--- config.mk ---
export PLATFORM = ihp-sg13g2
export DESIGN_NAME = arb_requester
export DESIGN_NICKNAME = d
export VERILOG_FILES = /design/src/rtl/arb_pkg.sv /design/src/rtl/arb_job_fifo.sv /design/src/rtl/arb_requester.sv
export SDC_FILE = /design/constraint.sdc
export NUM_CORES = 1
export LEC_CHECK = 0
export ABC_AREA = 0
export BUFFER_PORTS_ARGS = -buffer_cell sg13g2_buf_2
export CAP_MARGIN = 20
export CORE_MARGIN = 22
export CORE_UTILIZATION = 45
export CTS_CLUSTER_SIZE = 5
export DETAILED_ROUTE_END_ITERATION = 10
export SYNTH_ARGS = -nofsm -noshare
export SYNTH_HDL_FRONTEND = slang
export SYNTH_HIERARCHICAL = 1
export SYNTH_SLANG_ARGS = --single-unit
--- constraint.sdc ---
create_clock -name clk_i -period 2.4 [get_ports clk_i]
set_input_delay 0 -clock clk_i [delete_from_list [all_inputs] [get_ports clk_i]]
set_output_delay 0 -clock clk_i [all_outputs]
set_load 0.01 [all_outputs]
--- src/rtl/arb_pkg.sv ---
// Shared types and defaults for the arbiter requester agent.
package arb_pkg;

  localparam int ARB_LEN_W = 4;

  typedef enum logic [1:0] {ARB_IDLE, ARB_ACTIVE, ARB_GAP} arb_req_state_t;

endpackage

--- src/rtl/arb_job_fifo.sv ---
// Pending-job queue for arb_requester: synchronous FIFO with async active-high reset.
module arb_job_fifo #(
  parameter int W     = 4,
  parameter int DEPTH = 4
) (
  input  logic         clk_i,
  input  logic         rst_i,
  input  logic         push,
  input  logic         pop,
  input  logic [W-1:0] din,
  output logic [W-1:0] dout,
  output logic         full,
  output logic         empty
);

  localparam int AW = $clog2(DEPTH);

  logic [W-1:0] mem [DEPTH];
  logic [AW:0]  wr_ptr;
  logic [AW:0]  rd_ptr;
  logic         do_push;
  logic         do_pop;

  // Pointers carry one extra wrap bit so full and empty are distinguishable.
  assign empty   = (wr_ptr == rd_ptr);
  assign full    = (wr_ptr[AW] != rd_ptr[AW]) && (wr_ptr[AW-1:0] == rd_ptr[AW-1:0]);
  assign do_push = push && !full;
  assign do_pop  = pop && !empty;
  assign dout    = mem[rd_ptr[AW-1:0]];

  always_ff @(posedge clk_i or posedge rst_i) begin
    if (rst_i) begin
      wr_ptr <= '0;
      rd_ptr <= '0;
    end else begin
      if (do_push) wr_ptr <= wr_ptr + 1'b1;
      if (do_pop)  rd_ptr <= rd_ptr + 1'b1;
    end
  end

  always_ff @(posedge clk_i) begin
    if (do_push) mem[wr_ptr[AW-1:0]] <= din;
  end

endmodule

--- src/rtl/arb_requester.sv ---
// Requester-side agent for one fixed-priority arbiter port: queues burst jobs and issues beats on grant.
// Optional starvation detector enabled by defining ARB_REQ_TIMEOUT_EN.
module arb_requester
  import arb_pkg::*;
#(
  parameter int LEN_W      = ARB_LEN_W,
  parameter int FIFO_DEPTH = 4,
  parameter int TIMEOUT    = 16
) (
  input  logic             clk_i,
  input  logic             rst_i,
  input  logic             job_valid_i,
  input  logic [LEN_W-1:0] job_len_i,
  output logic             job_ready_o,
  output logic             req_o,
  input  logic             gnt_i,
  output logic             beat_valid_o,
  output logic             beat_last_o,
  output logic             busy_o,
  output logic             starve_o
);

  arb_req_state_t   state;
  arb_req_state_t   state_next;
  logic [LEN_W-1:0] rem;
  logic [LEN_W-1:0] fifo_dout;
  logic             fifo_full;
  logic             fifo_empty;
  logic             push;
  logic             pop;

  assign push        = job_valid_i && !fifo_full;
  assign pop         = !fifo_empty && (state == ARB_IDLE || state == ARB_GAP);
  assign job_ready_o = !fifo_full;
  assign busy_o      = (state != ARB_IDLE) || !fifo_empty;

  arb_job_fifo #(
    .W     (LEN_W),
    .DEPTH (FIFO_DEPTH)
  ) u_fifo (
    .clk_i (clk_i),
    .rst_i (rst_i),
    .push  (push),
    .pop   (pop),
    .din   (job_len_i),
    .dout  (fifo_dout),
    .full  (fifo_full),
    .empty (fifo_empty)
  );

  always_ff @(posedge clk_i or posedge rst_i) begin
    if (rst_i) state <= ARB_IDLE;
    else       state <= state_next;
  end

  always_comb begin
    state_next   = state;
    req_o        = 1'b0;
    beat_valid_o = 1'b0;
    beat_last_o  = 1'b0;
    case (state)
      ARB_IDLE: begin
        if (!fifo_empty) state_next = ARB_ACTIVE;
      end
      ARB_ACTIVE: begin
        req_o        = 1'b1;
        beat_valid_o = gnt_i;
        beat_last_o  = gnt_i && (rem == '0);
        if (gnt_i && (rem == '0)) state_next = ARB_GAP;
      end
      ARB_GAP: begin
        // Port released for this one cycle so lower-priority requesters can win.
        state_next = fifo_empty ? ARB_IDLE : ARB_ACTIVE;
      end
      default: state_next = ARB_IDLE;
    endcase
  end

  always_ff @(posedge clk_i or posedge rst_i) begin
    if (rst_i) begin
      rem <= '0;
    end else if (pop) begin
      rem <= fifo_dout;
    end else if (state == ARB_ACTIVE && gnt_i && rem != '0) begin
      rem <= rem - 1'b1;
    end
  end

`ifdef ARB_REQ_TIMEOUT_EN
  localparam int WAIT_W = $clog2(TIMEOUT + 1);
  localparam logic [WAIT_W-1:0] WAIT_MAX = WAIT_W'(TIMEOUT);

  logic [WAIT_W-1:0] wait_cnt;
  logic [WAIT_W-1:0] wait_inc;
  logic              starve;

  assign wait_inc = (wait_cnt == WAIT_MAX) ? wait_cnt : wait_cnt + 1'b1;

  // Any beat clears both the count and the sticky flag; only stalled ACTIVE cycles advance it.
  always_ff @(posedge clk_i or posedge rst_i) begin
    if (rst_i) begin
      wait_cnt <= '0;
      starve   <= 1'b0;
    end else if (beat_valid_o) begin
      wait_cnt <= '0;
      starve   <= 1'b0;
    end else if (state == ARB_ACTIVE) begin
      wait_cnt <= wait_inc;
      if (wait_inc == WAIT_MAX) starve <= 1'b1;
    end else begin
      wait_cnt <= '0;
    end
  end

  assign starve_o = starve;
`else
  assign starve_o = 1'b0;
`endif

endmodule

==> summary.txt, run 1 <==
Clock network power share - 9.0%
Area growth syn-to-layout - 7.967%
DRC Markers - 0
Yosys cell types - 30
Yosys reg bits - 28
Initial antenna violation count - 0
Worst Clk Skew - 4.369 ps
Total gr overflow - 0
Vias in the first global route - 1,044
Comb power frac - 31.3%
FF+latch area - 1372 um^2
NetSw - 0.0004885 W
Synthesized instance count - 122
Wl on Metal2 - 2.088 mm
Setup Fix Bufs, Post-CTS - 0
Routed via count - 938
Crit Path Max Fanout - 8
# nets final - 161
Metal3 routed WL - 1.650 mm
RSZ-0062 raised after global routing - no
Cts repair resizes - 0
Complex-gate fraction of the synthesized area - 3.632%
Worst slew pin tran - 408.8 ps
N_diodes - 0
Min Clock Period, post-route - 1703 ps
Post-DP HPWL - 2.935 mm
Slew Limit Fails - 0
Min-Delay Path Depth - 2
DRT Pass-1 Iters - 4
Largest family of logic cells by synthesized area - multiplexers
Final Worst Setup Slack - 696.7 ps
Placed inst area - 2731 um^2
Setup crit start kind - register
TAP cells - 0
Global-route wire length before repair - 6.408 mm
TritonCTS Buffers - 5
Die area - 14,390 um^2
Xor and xnor area share after synthesis - 5.032%
Hold Crit Class - in -> reg
DR iter-0 viols - 66
Power per cell area - 664.7 nW/um^2
DRT Wirelength - 3.786 mm
Wire length per cell - 25.07 um
Input/output buffers - 12
Relative slew slack - 83.70%
Post-Place Cells - 146
Outcome - finished clean
Via density - 6.212
Antenna Nets Post-Route - 0
Fill cells - 308
Maximum VDD drop - 3.784 mV
Clk root buf - buf_4
I/O pin total - 14
Clk sinks - 28
Starting density of the core - 47.67%
Post-Syn Area - 2596 um^2
Core Area - 5447 um^2
Tcrit/Tclk final - 70.97%
Multi-input logic area - 1071 um^2
Clock Path Buffers - 2
Clock latency on the worst-skew pair - 190 ps
TritonCTS clock tree - done
Sequential element share of the synthesized area - 52.83%
Final Non-Filler Cells - 151
Die Height - 120.0 um
Largest net degree at the start of global routing - 9
Setup violations, final - 0
Worst-path clk slew - 50 ps
Worst r2r path cells - 7
Share of layout cells above drive strength 1 - 12.58%
Critical Path AT - 1780 ps
Avg Cell Area, Syn - 21.28 um^2
H-tree Lvls - 2
Cts hold-fix bufs - 0
Total Routing Usage GR - 4.058%
DIE WIDTH - 120.0 um
Finished Cell Area - 2803 um^2
Global placement routability congestion - 0.4771
Setup TNS - 0 ps
Internal power - 0.001375 W
Max-fanout violation count - 0
Pleak - 177.8 nW
Sw frac - 26.21%
Post-synthesis mux area share - 17.05%
Synth Warn # - 4
Metal4 Wirelength - 47 um
Endpoint type of the worst setup path - register
Max-cap viol count - 0
Row cnt - 19
Simple-Gate Fraction of Synth Area - 15.51%
CP Class - reg -> reg
Data required time at the worst endpoint - 2480 ps
Post-Route Utilization - 51.47%
Share of power burned in registers - 59.6%
Place WS - 692.1 ps
Final hold violations - 0
Fmax - 587.1 MHz
[cell type report]
type	instances	area share [%]
Sequential cell	28	48.93
Multi-Input combinational cell	79	38.19
Tie cell	17	4.401
Timing Repair Buffer	13	4.142
Clock buffer	5	2.589
Inverter	9	1.748
[power groups by stage]
| stage | Combinational [W] | Sequential [W] | Clock, W |
|---|---|---|---|
| floorplan | 0.000552 | 0.00105 | 0 |
| global placement | 0.000569 | 0.00111 | 0 |
| detailed placement | 0.000586 | 0.00112 | 0 |
| CTS | 0.000592 | 0.00111 | 0.000176 |
| global route | 0.000648 | 0.00113 | 0.000188 |
| finish | 0.000584 | 0.00111 | 0.000168 |
[routing by layer]
layer   global-route usage (%)  vias up  share of wire [%]
Metal1                       -      496                  -
Metal2                   10.91      434                 55
Metal3                   5.970        8                 44
Metal4                       0        0                1.2
Metal5                       0        -                  0
[flip-flops by register name, indices dropped and copies added, names as in the netlist]
name,cells
u_fifo/rd_ptr,3
rem,4
state,2
u_fifo/mem,16
u_fifo/wr_ptr,3
[worst max-delay path, cell delays in order, from the launching register on]
cell,delay (ps)
dfrbpq_1,370
xnor2_1,160
nand3_1,150
inv_1,70
nor2b_1,180
nand3_1,190
nor2b_1,250
mux2_1,210
[cell families after synthesis]
kind of cell | after synthesis
and+or+nand+nor | 41
DFF | 28
muxes | 20
buffers and inverters | 13
AOI/OAI and AO/OA | 9
xor gates and xnor gates | 9
other | 2
[path summary, 6_finish.rpt]
path,start,end,slack [ps]
worst max-delay path,u_fifo/rd_ptr[0]$_DFFE_PP0P_,u_fifo/mem[3][3]$_DFFE_PP_,700
worst min-delay path,job_len_i[0],u_fifo/mem[3][0]$_DFFE_PP_,10
worst max register to register,u_fifo/rd_ptr[0]$_DFFE_PP0P_,u_fifo/mem[3][3]$_DFFE_PP_,700
worst min register to register,u_fifo/mem[0][2]$_DFFE_PP_,u_fifo/mem[0][2]$_DFFE_PP_,320
max in group asynchronous,rst_i,rem[1]$_DFFE_PP0P_,2220
min in group asynchronous,rst_i,u_fifo/wr_ptr[1]$_DFFE_PP0P_,150
[layout by cell type (no fill, tap or decap)]
master and n:
dfrbpq_1 28, mux2_1 16, tiehi 16, buf_2 12, nand2_1 10, inv_1 9, xnor2_1 8, nand3_1 7
buf_4 5, nor2b_1 4, o21ai_1 4, nand4_1 4, mux4_1 4, a21o_1 3, nor2_1 3, nand3b_1 2
and2_1 2, or3_1 2, or4_1 2, nor4_2 1, nor2_2 1, nor4_1 1, a21oi_1 1, a22oi_1 1
nand2b_1 1, tielo 1, buf_1 1, xor2_1 1, and4_1 1
[cells in the mapped netlist]
cell	number	share of area, %
nor4_1	1	0.42
nand3_1	7	2.4
a21oi_1	1	0.35
xnor2_1	8	4.5
mux2_1	16	11
nand2_1	10	2.8
tielo	1	0.28
and4_1	1	0.56
buf_1	1	0.28
or3_1	2	0.98
tiehi	1	0.28
and2_1	2	0.70
a22oi_1	1	0.42
nand4_1	4	1.7
buf_8	1	0.91
buf_16	1	1.7
a21o_1	3	1.5
mux4_1	4	5.9
or4_1	2	1.1
nor2b_1	4	1.4
nor2_1	3	0.84
o21ai_1	4	1.4
buf_4	1	0.56
nand2b_1	1	0.35
xor2_1	1	0.56
dfrbpq_1	28	53
nor2_2	1	0.42
nand3b_1	2	0.98
inv_1	9	1.9
nor4_2	1	0.84
[metrics by stage]
stage	hold WS [ps]	total power (W)
after floorplan	129.1	0.001605
after global placement	215.7	0.001682
after detailed placement	216.0	0.001707
after CTS	4.350	0.001880
after global routing	7.990	0.001969
final	13.19	0.001863
(Power assumes the default switching activity.)
==> run 2: changes to the inputs <==
==> constraint.sdc (replaced) <==
create_clock -name clk_i -period 1.65 [get_ports clk_i]
set_input_delay 0 -clock clk_i [delete_from_list [all_inputs] [get_ports clk_i]]
set_output_delay 0 -clock clk_i [all_outputs]
set_load 0.01 [all_outputs]
==> run 2 against run 1 <==
Effect of this change: sequential power grew 41%; via count down 3.1%; core utilization is 0.67 points higher; critical path type unchanged; non-clock buffer count up 5; power grew 46%; worst hold slack improved by 7.6 ps; combinational power rose by 56%; sequential share of layout area fell by 0.63 points.
==> summary.txt, run 2 (same netlist as run 1, synthesis figures left out) <==
Outcome - finished clean
Comb power frac - 33.4%
# nets final - 166
Worst-path clk slew - 50 ps
Hold Crit Class - in -> reg
TritonCTS Buffers - 5
CP Class - reg -> reg
Max-cap viol count - 0
Via density - 5.827
Setup Fix Bufs, Post-CTS - 0
NetSw - 0.0007075 W
Maximum VDD drop - 3.969 mV
Share of power burned in registers - 57.7%
DRC Markers - 0
Cts repair resizes - 0
Endpoint type of the worst setup path - register
Initial antenna violation count - 0
Vias in the first global route - 1,021
DRT Pass-1 Iters - 3
Min Clock Period, post-route - 1389 ps
Metal3 routed WL - 1.681 mm
Data required time at the worst endpoint - 1730 ps
DR top layer - Metal4
Terminus of the critical flop-to-flop path - u_fifo/mem[3][2]$_DFFE_PP_
Min-Delay Path Depth - 2
Largest net degree at the start of global routing - 8
Max reg flops - 16
Most common cell after layout, fill and taps aside - dfrbpq_1
Final hold violations - 0
Crit Path Max Fanout - 6
Global-route wire length before repair - 6.235 mm
I/O pin total - 14
Die Height - 120.0 um
Antenna Nets Post-Route - 0
TritonCTS clock tree - done
Critical Path AT - 1470 ps
Total Routing Usage GR - 3.979%
Relative slew slack - 88.56%
Post-DP HPWL - 2.865 mm
RSZ-0062 raised after global routing - no
R2R Setup Slk - 260 ps
Max-fanout violation count - 0
Clock Path Buffers - 2
FF+latch area - 1372 um^2
Power per cell area - 958.7 nW/um^2
Clk sinks - 28
Slew Limit Fails - 0
Setup TNS - 0 ps
N_diodes - 0
Clock latency on the worst-skew pair - 190 ps
Pleak - 177.6 nW
Setup crit start kind - register
Metal4 Wirelength - 18 um
Multi-input logic area - 1071 um^2
Global placement routability congestion - 0.4730
Wire length per cell - 23.67 um
Row cnt - 19
Worst r2r path cells - 7
Core Area - 5447 um^2
Area growth syn-to-layout - 9.364%
Sw frac - 25.99%
Clk root buf - buf_4
Input/output buffers - 12
Worst hold endpoint - u_fifo/mem[3][3]$_DFFE_PP_
DR iter-0 viols - 34
Finished Cell Area - 2840 um^2
Startpoint of the worst hold path - job_len_i[3]
Die area - 14,390 um^2
Cts hold-fix bufs - 0
Total gr overflow - 0
Wl on Metal2 - 1.993 mm
TAP cells - 0
H-tree Lvls - 2
Commonest cells after routing, fill and taps aside - dfrbpq_1, mux2_1, tiehi
Starting density of the core - 47.67%
Routed via count - 909
Clock network power share - 9.0%
Worst r2r src - u_fifo/wr_ptr[0]$_DFFE_PP0P_
Internal power - 0.002015 W
DIE WIDTH - 120.0 um
Share of layout cells above drive strength 1 - 12.18%
Placed inst area - 2767 um^2
DRT Wirelength - 3.692 mm
Worst slew pin tran - 286.9 ps
Worst Clk Skew - 2.066 ps
Fmax - 719.7 MHz
Fill cells - 303
Tcrit/Tclk final - 84.21%
Setup violations, final - 0
## run 2: cell count changes in the layout (fill, tap and decap cells not counted), sizes merged
cell  previous run  this run
buf             18        23
## run 2: power by group through the flow
| stage | Combinational, W | Sequential [W] | Clock, W |
|---|---|---|---|
| floorplan | 0.000803 | 0.00153 | 0 |
| global placement | 0.000899 | 0.00157 | 0 |
| detailed placement | 0.000912 | 0.00159 | 0 |
| CTS | 0.000921 | 0.00157 | 0.000254 |
| global route | 0.00101 | 0.00160 | 0.000273 |
| finish | 0.000909 | 0.00157 | 0.000244 |
## run 2: final cells by class
class                   count  area share [%]
repair buffers             18           5.367
multi-input cells          79           37.70
tie cells                  17           4.345
flip-flops and latches     28           48.31
inverters                   9           1.725
clock buffers               5           2.556
## run 2: worst max-delay path by stage
| stage | start | endpoint | slack (ps) | cells after the start |
|---|---|---|---|---|
| 2_1_floorplan | u_fifo/rd_ptr[0]$_DFFE_PP0P_ | u_fifo/mem[3][0]$_DFFE_PP_ | 280 | 8 |
| 3_3_place_gp | u_fifo/wr_ptr[0]$_DFFE_PP0P_ | u_fifo/mem[3][2]$_DFFE_PP_ | 310 | 7 |
| 3_5_place_dp | u_fifo/wr_ptr[0]$_DFFE_PP0P_ | u_fifo/mem[3][2]$_DFFE_PP_ | 240 | 7 |
| 4_1_cts | u_fifo/wr_ptr[0]$_DFFE_PP0P_ | u_fifo/mem[3][2]$_DFFE_PP_ | 240 | 7 |
| 5_1_grt | u_fifo/wr_ptr[0]$_DFFE_PP0P_ | u_fifo/mem[3][2]$_DFFE_PP_ | 30 | 7 |
| 6_report | u_fifo/wr_ptr[0]$_DFFE_PP0P_ | u_fifo/mem[3][2]$_DFFE_PP_ | 260 | 7 |
## run 2: metrics by stage
step,hold WS [ps],setup slack [ps],instances,total power (W),util (%)
floorplan,129.1,276.7,137,0.002334,-
global placement,218.7,306.3,151,0.002474,50.80
detailed placement,219.3,244.8,151,0.002497,50.80
CTS,11.54,242.5,156,0.002748,52.13
global route,6.744,32.80,156,0.002889,52.13
finish,20.77,260.5,156,0.002722,52.13
## run 2: critical path, stage by stage, from the launching register on
cell and delay (ps):
dfrbpq_1 230, xnor2_1 140, nand3_1 70, inv_1 40, nor2b_1 170, nand3_1 190, nor2b_1 230, mux2_1 210
## run 2: routing by layer
metal	vias up	GRT usage, %
Metal4	0	0
Metal3	2	6.448
Metal2	401	9.899
Metal5	-	0
Metal1	506	-
==> run 3: changes to the inputs <==
==> constraint.sdc (replaced) <==
create_clock -name clk_i -period 1.38 [get_ports clk_i]
set_input_delay 0 -clock clk_i [delete_from_list [all_inputs] [get_ports clk_i]]
set_output_delay 0 -clock clk_i [all_outputs]
set_load 0.01 [all_outputs]
==> run 3 against run 2 <==
Effect of this change: power grew 21%; via count rose by 5.5%; global-route usage down 0.058 points; sequential cell count is the same; die area is the same; combinational power increased by 25%; worst hold slack got worse by 1.8 ps; sequential power up 18%; register-to-register slack got worse by 130 ps; first-iteration DRC count grew 85%; non-clock buffer count rose by 3; largest power group unchanged.
==> summary.txt, run 3 (same netlist as run 1, synthesis figures left out) <==
Crit Path Max Fanout - 6
Post-DP HPWL - 2.902 mm
Routed via count - 959
Clk sinks - 28
Area growth syn-to-layout - 10.55%
CP Cell Sequence - xnor2_1 > nand3_1 > inv_1 > nor2b_2 > nand3_1 > nor2b_2 > mux2_1
Hold Crit Class - in -> reg
R2R Setup Slk - 130 ps
Slew Limit Fails - 0
Global-route wire length before repair - 6.170 mm
Critical Path AT - 1330 ps
Antenna Nets Post-Route - 0
N_diodes - 0
Initial antenna violation count - 0
Max-cap viol count - 0
Share of layout cells above drive strength 1 - 13.84%
Tcrit/Tclk final - 90.72%
Metal4 GRT Util - 0%
Die area - 14,390 um^2
Setup TNS - 0 ps
H-tree Lvls - 2
DR iter-0 viols - 63
Placed inst area - 2789 um^2
Min Clock Period, post-route - 1252 ps
Buffers plus inverters on the worst setup path - 1
Input/output buffers - 12
Vias in the first global route - 1,019
Global-route track usage on Metal3 - 6.272%
Clock Path Buffers - 2
Wire length per cell - 23.77 um
Metal2 Resource Use GR - 9.866%
Max-fanout violation count - 0
Fmax - 798.7 MHz
Total gr overflow - 0
Comb power frac - 34.6%
Maximum VDD drop - 13.56 mV
Clock latency on the worst-skew pair - 190 ps
Hold_ws - 19.02 ps
Clk root buf - buf_4
RSZ-0062 raised after global routing - no
Most common cell after layout, fill and taps aside - dfrbpq_1
Clock network power share - 9.0%
Finished Cell Area - 2870 um^2
DRT Wirelength - 3.780 mm
Setup crit start kind - register
Max reg flops - 16
Setup violations, final - 0
Worst slew pin tran - 273.5 ps
Total power - 0.003301 W
Worst-path clk slew - 50 ps
Via density - 6.031
Row cnt - 19
CP max-delay cell - dfrbpq_1
Die Height - 120.0 um
TAP cells - 0
DIE WIDTH - 120.0 um
I/O pin total - 14
Worst path max stage delay - 260 ps
Final hold violations - 0
Outcome - finished clean
Data required time at the worst endpoint - 1460 ps
CP Class - reg -> reg
Worst Clk Skew - 5.003 ps
Relative slew slack - 89.09%
Largest net degree at the start of global routing - 8
DRC Markers - 0
Share of power burned in registers - 56.5%
DRT Pass-1 Iters - 4
NetSw - 0.0008693 W
Total Routing Usage GR - 3.921%
Sw frac - 26.33%
Starting density of the core - 47.67%
TritonCTS Buffers - 5
GRT Max-Usage Layer - Metal2
Commonest cells after routing, fill and taps aside - dfrbpq_1, mux2_1, tiehi
Global placement routability congestion - 0.4728
Cts hold-fix bufs - 0
# nets final - 169
Core Area - 5447 um^2
TritonCTS clock tree - done
Power per cell area - 1150 nW/um^2
Endpoint type of the worst setup path - register
CP delay by family, top - simple AND/OR/NAND/NOR gates
Internal power - 0.002432 W
Pleak - 176.2 nW
-- run 3: cell types whose count changed in the layout (fill, tap and decap cells not counted), sizes merged --
| cell | previous run | this run |
|---|---|---|
| buf | 23 | 26 |
-- run 3: stage by stage --
stage,cells,utilization [%],setup slack [ps]
after floorplan,137,-,6.662
after global placement,154,51.20,120.9
after detailed placement,154,51.20,28.43
after CTS,159,52.53,15.95
after global routing,159,52.70,35.99
final,159,52.70,128.0
-- run 3: worst paths after layout --
check | from | endpoint | depth (start not counted)
setup / recovery | u_fifo/wr_ptr[1]$_DFFE_PP0P_ | u_fifo/mem[3][0]$_DFFE_PP_ | 7
hold / removal | job_len_i[2] | u_fifo/mem[2][2]$_DFFE_PP_ | 2
setup reg to reg | u_fifo/wr_ptr[1]$_DFFE_PP0P_ | u_fifo/mem[3][0]$_DFFE_PP_ | 7
hold reg to reg | u_fifo/mem[2][2]$_DFFE_PP_ | u_fifo/mem[2][2]$_DFFE_PP_ | 1
max in group asynchronous | rst_i | u_fifo/wr_ptr[0]$_DFFE_PP0P_ | 2
min in group asynchronous | rst_i | state[0]$_DFFE_PP0P_ | 2
-- run 3: layout make-up --
class | count | area, um^2
Tie cell | 17 | 123.4
Inverter | 9 | 48.99
Timing Repair Buffer | 21 | 174.2
Multi-Input combinational cell | 79 | 1080
Clock buffer | 5 | 72.58
Sequential cell | 28 | 1372
Fill cell | 298 | 2576
-- run 3: power groups by stage --
stage	combinational [W]	clock [W]	sequential [W]
after floorplan	0.000960	0	0.00183
after global placement	0.00110	0	0.00187
after detailed placement	0.00112	0	0.00188
after CTS	0.00113	0.000306	0.00187
after global routing	0.00125	0.000335	0.00190
final	0.00114	0.000296	0.00186
-- run 3: metal layers --
metal / vias to the layer above / wire length (um)
Metal2: 441 / 2022
Metal1: 514 / -
Metal5: - / 0
Metal3: 4 / 1734
Metal4: 0 / 23
-- run 3: what timing repair did --
item,4_1_cts,5_1_grt
gates resized for setup,0,3
setup buffers,0,0
setup endpoints to repair,0,10
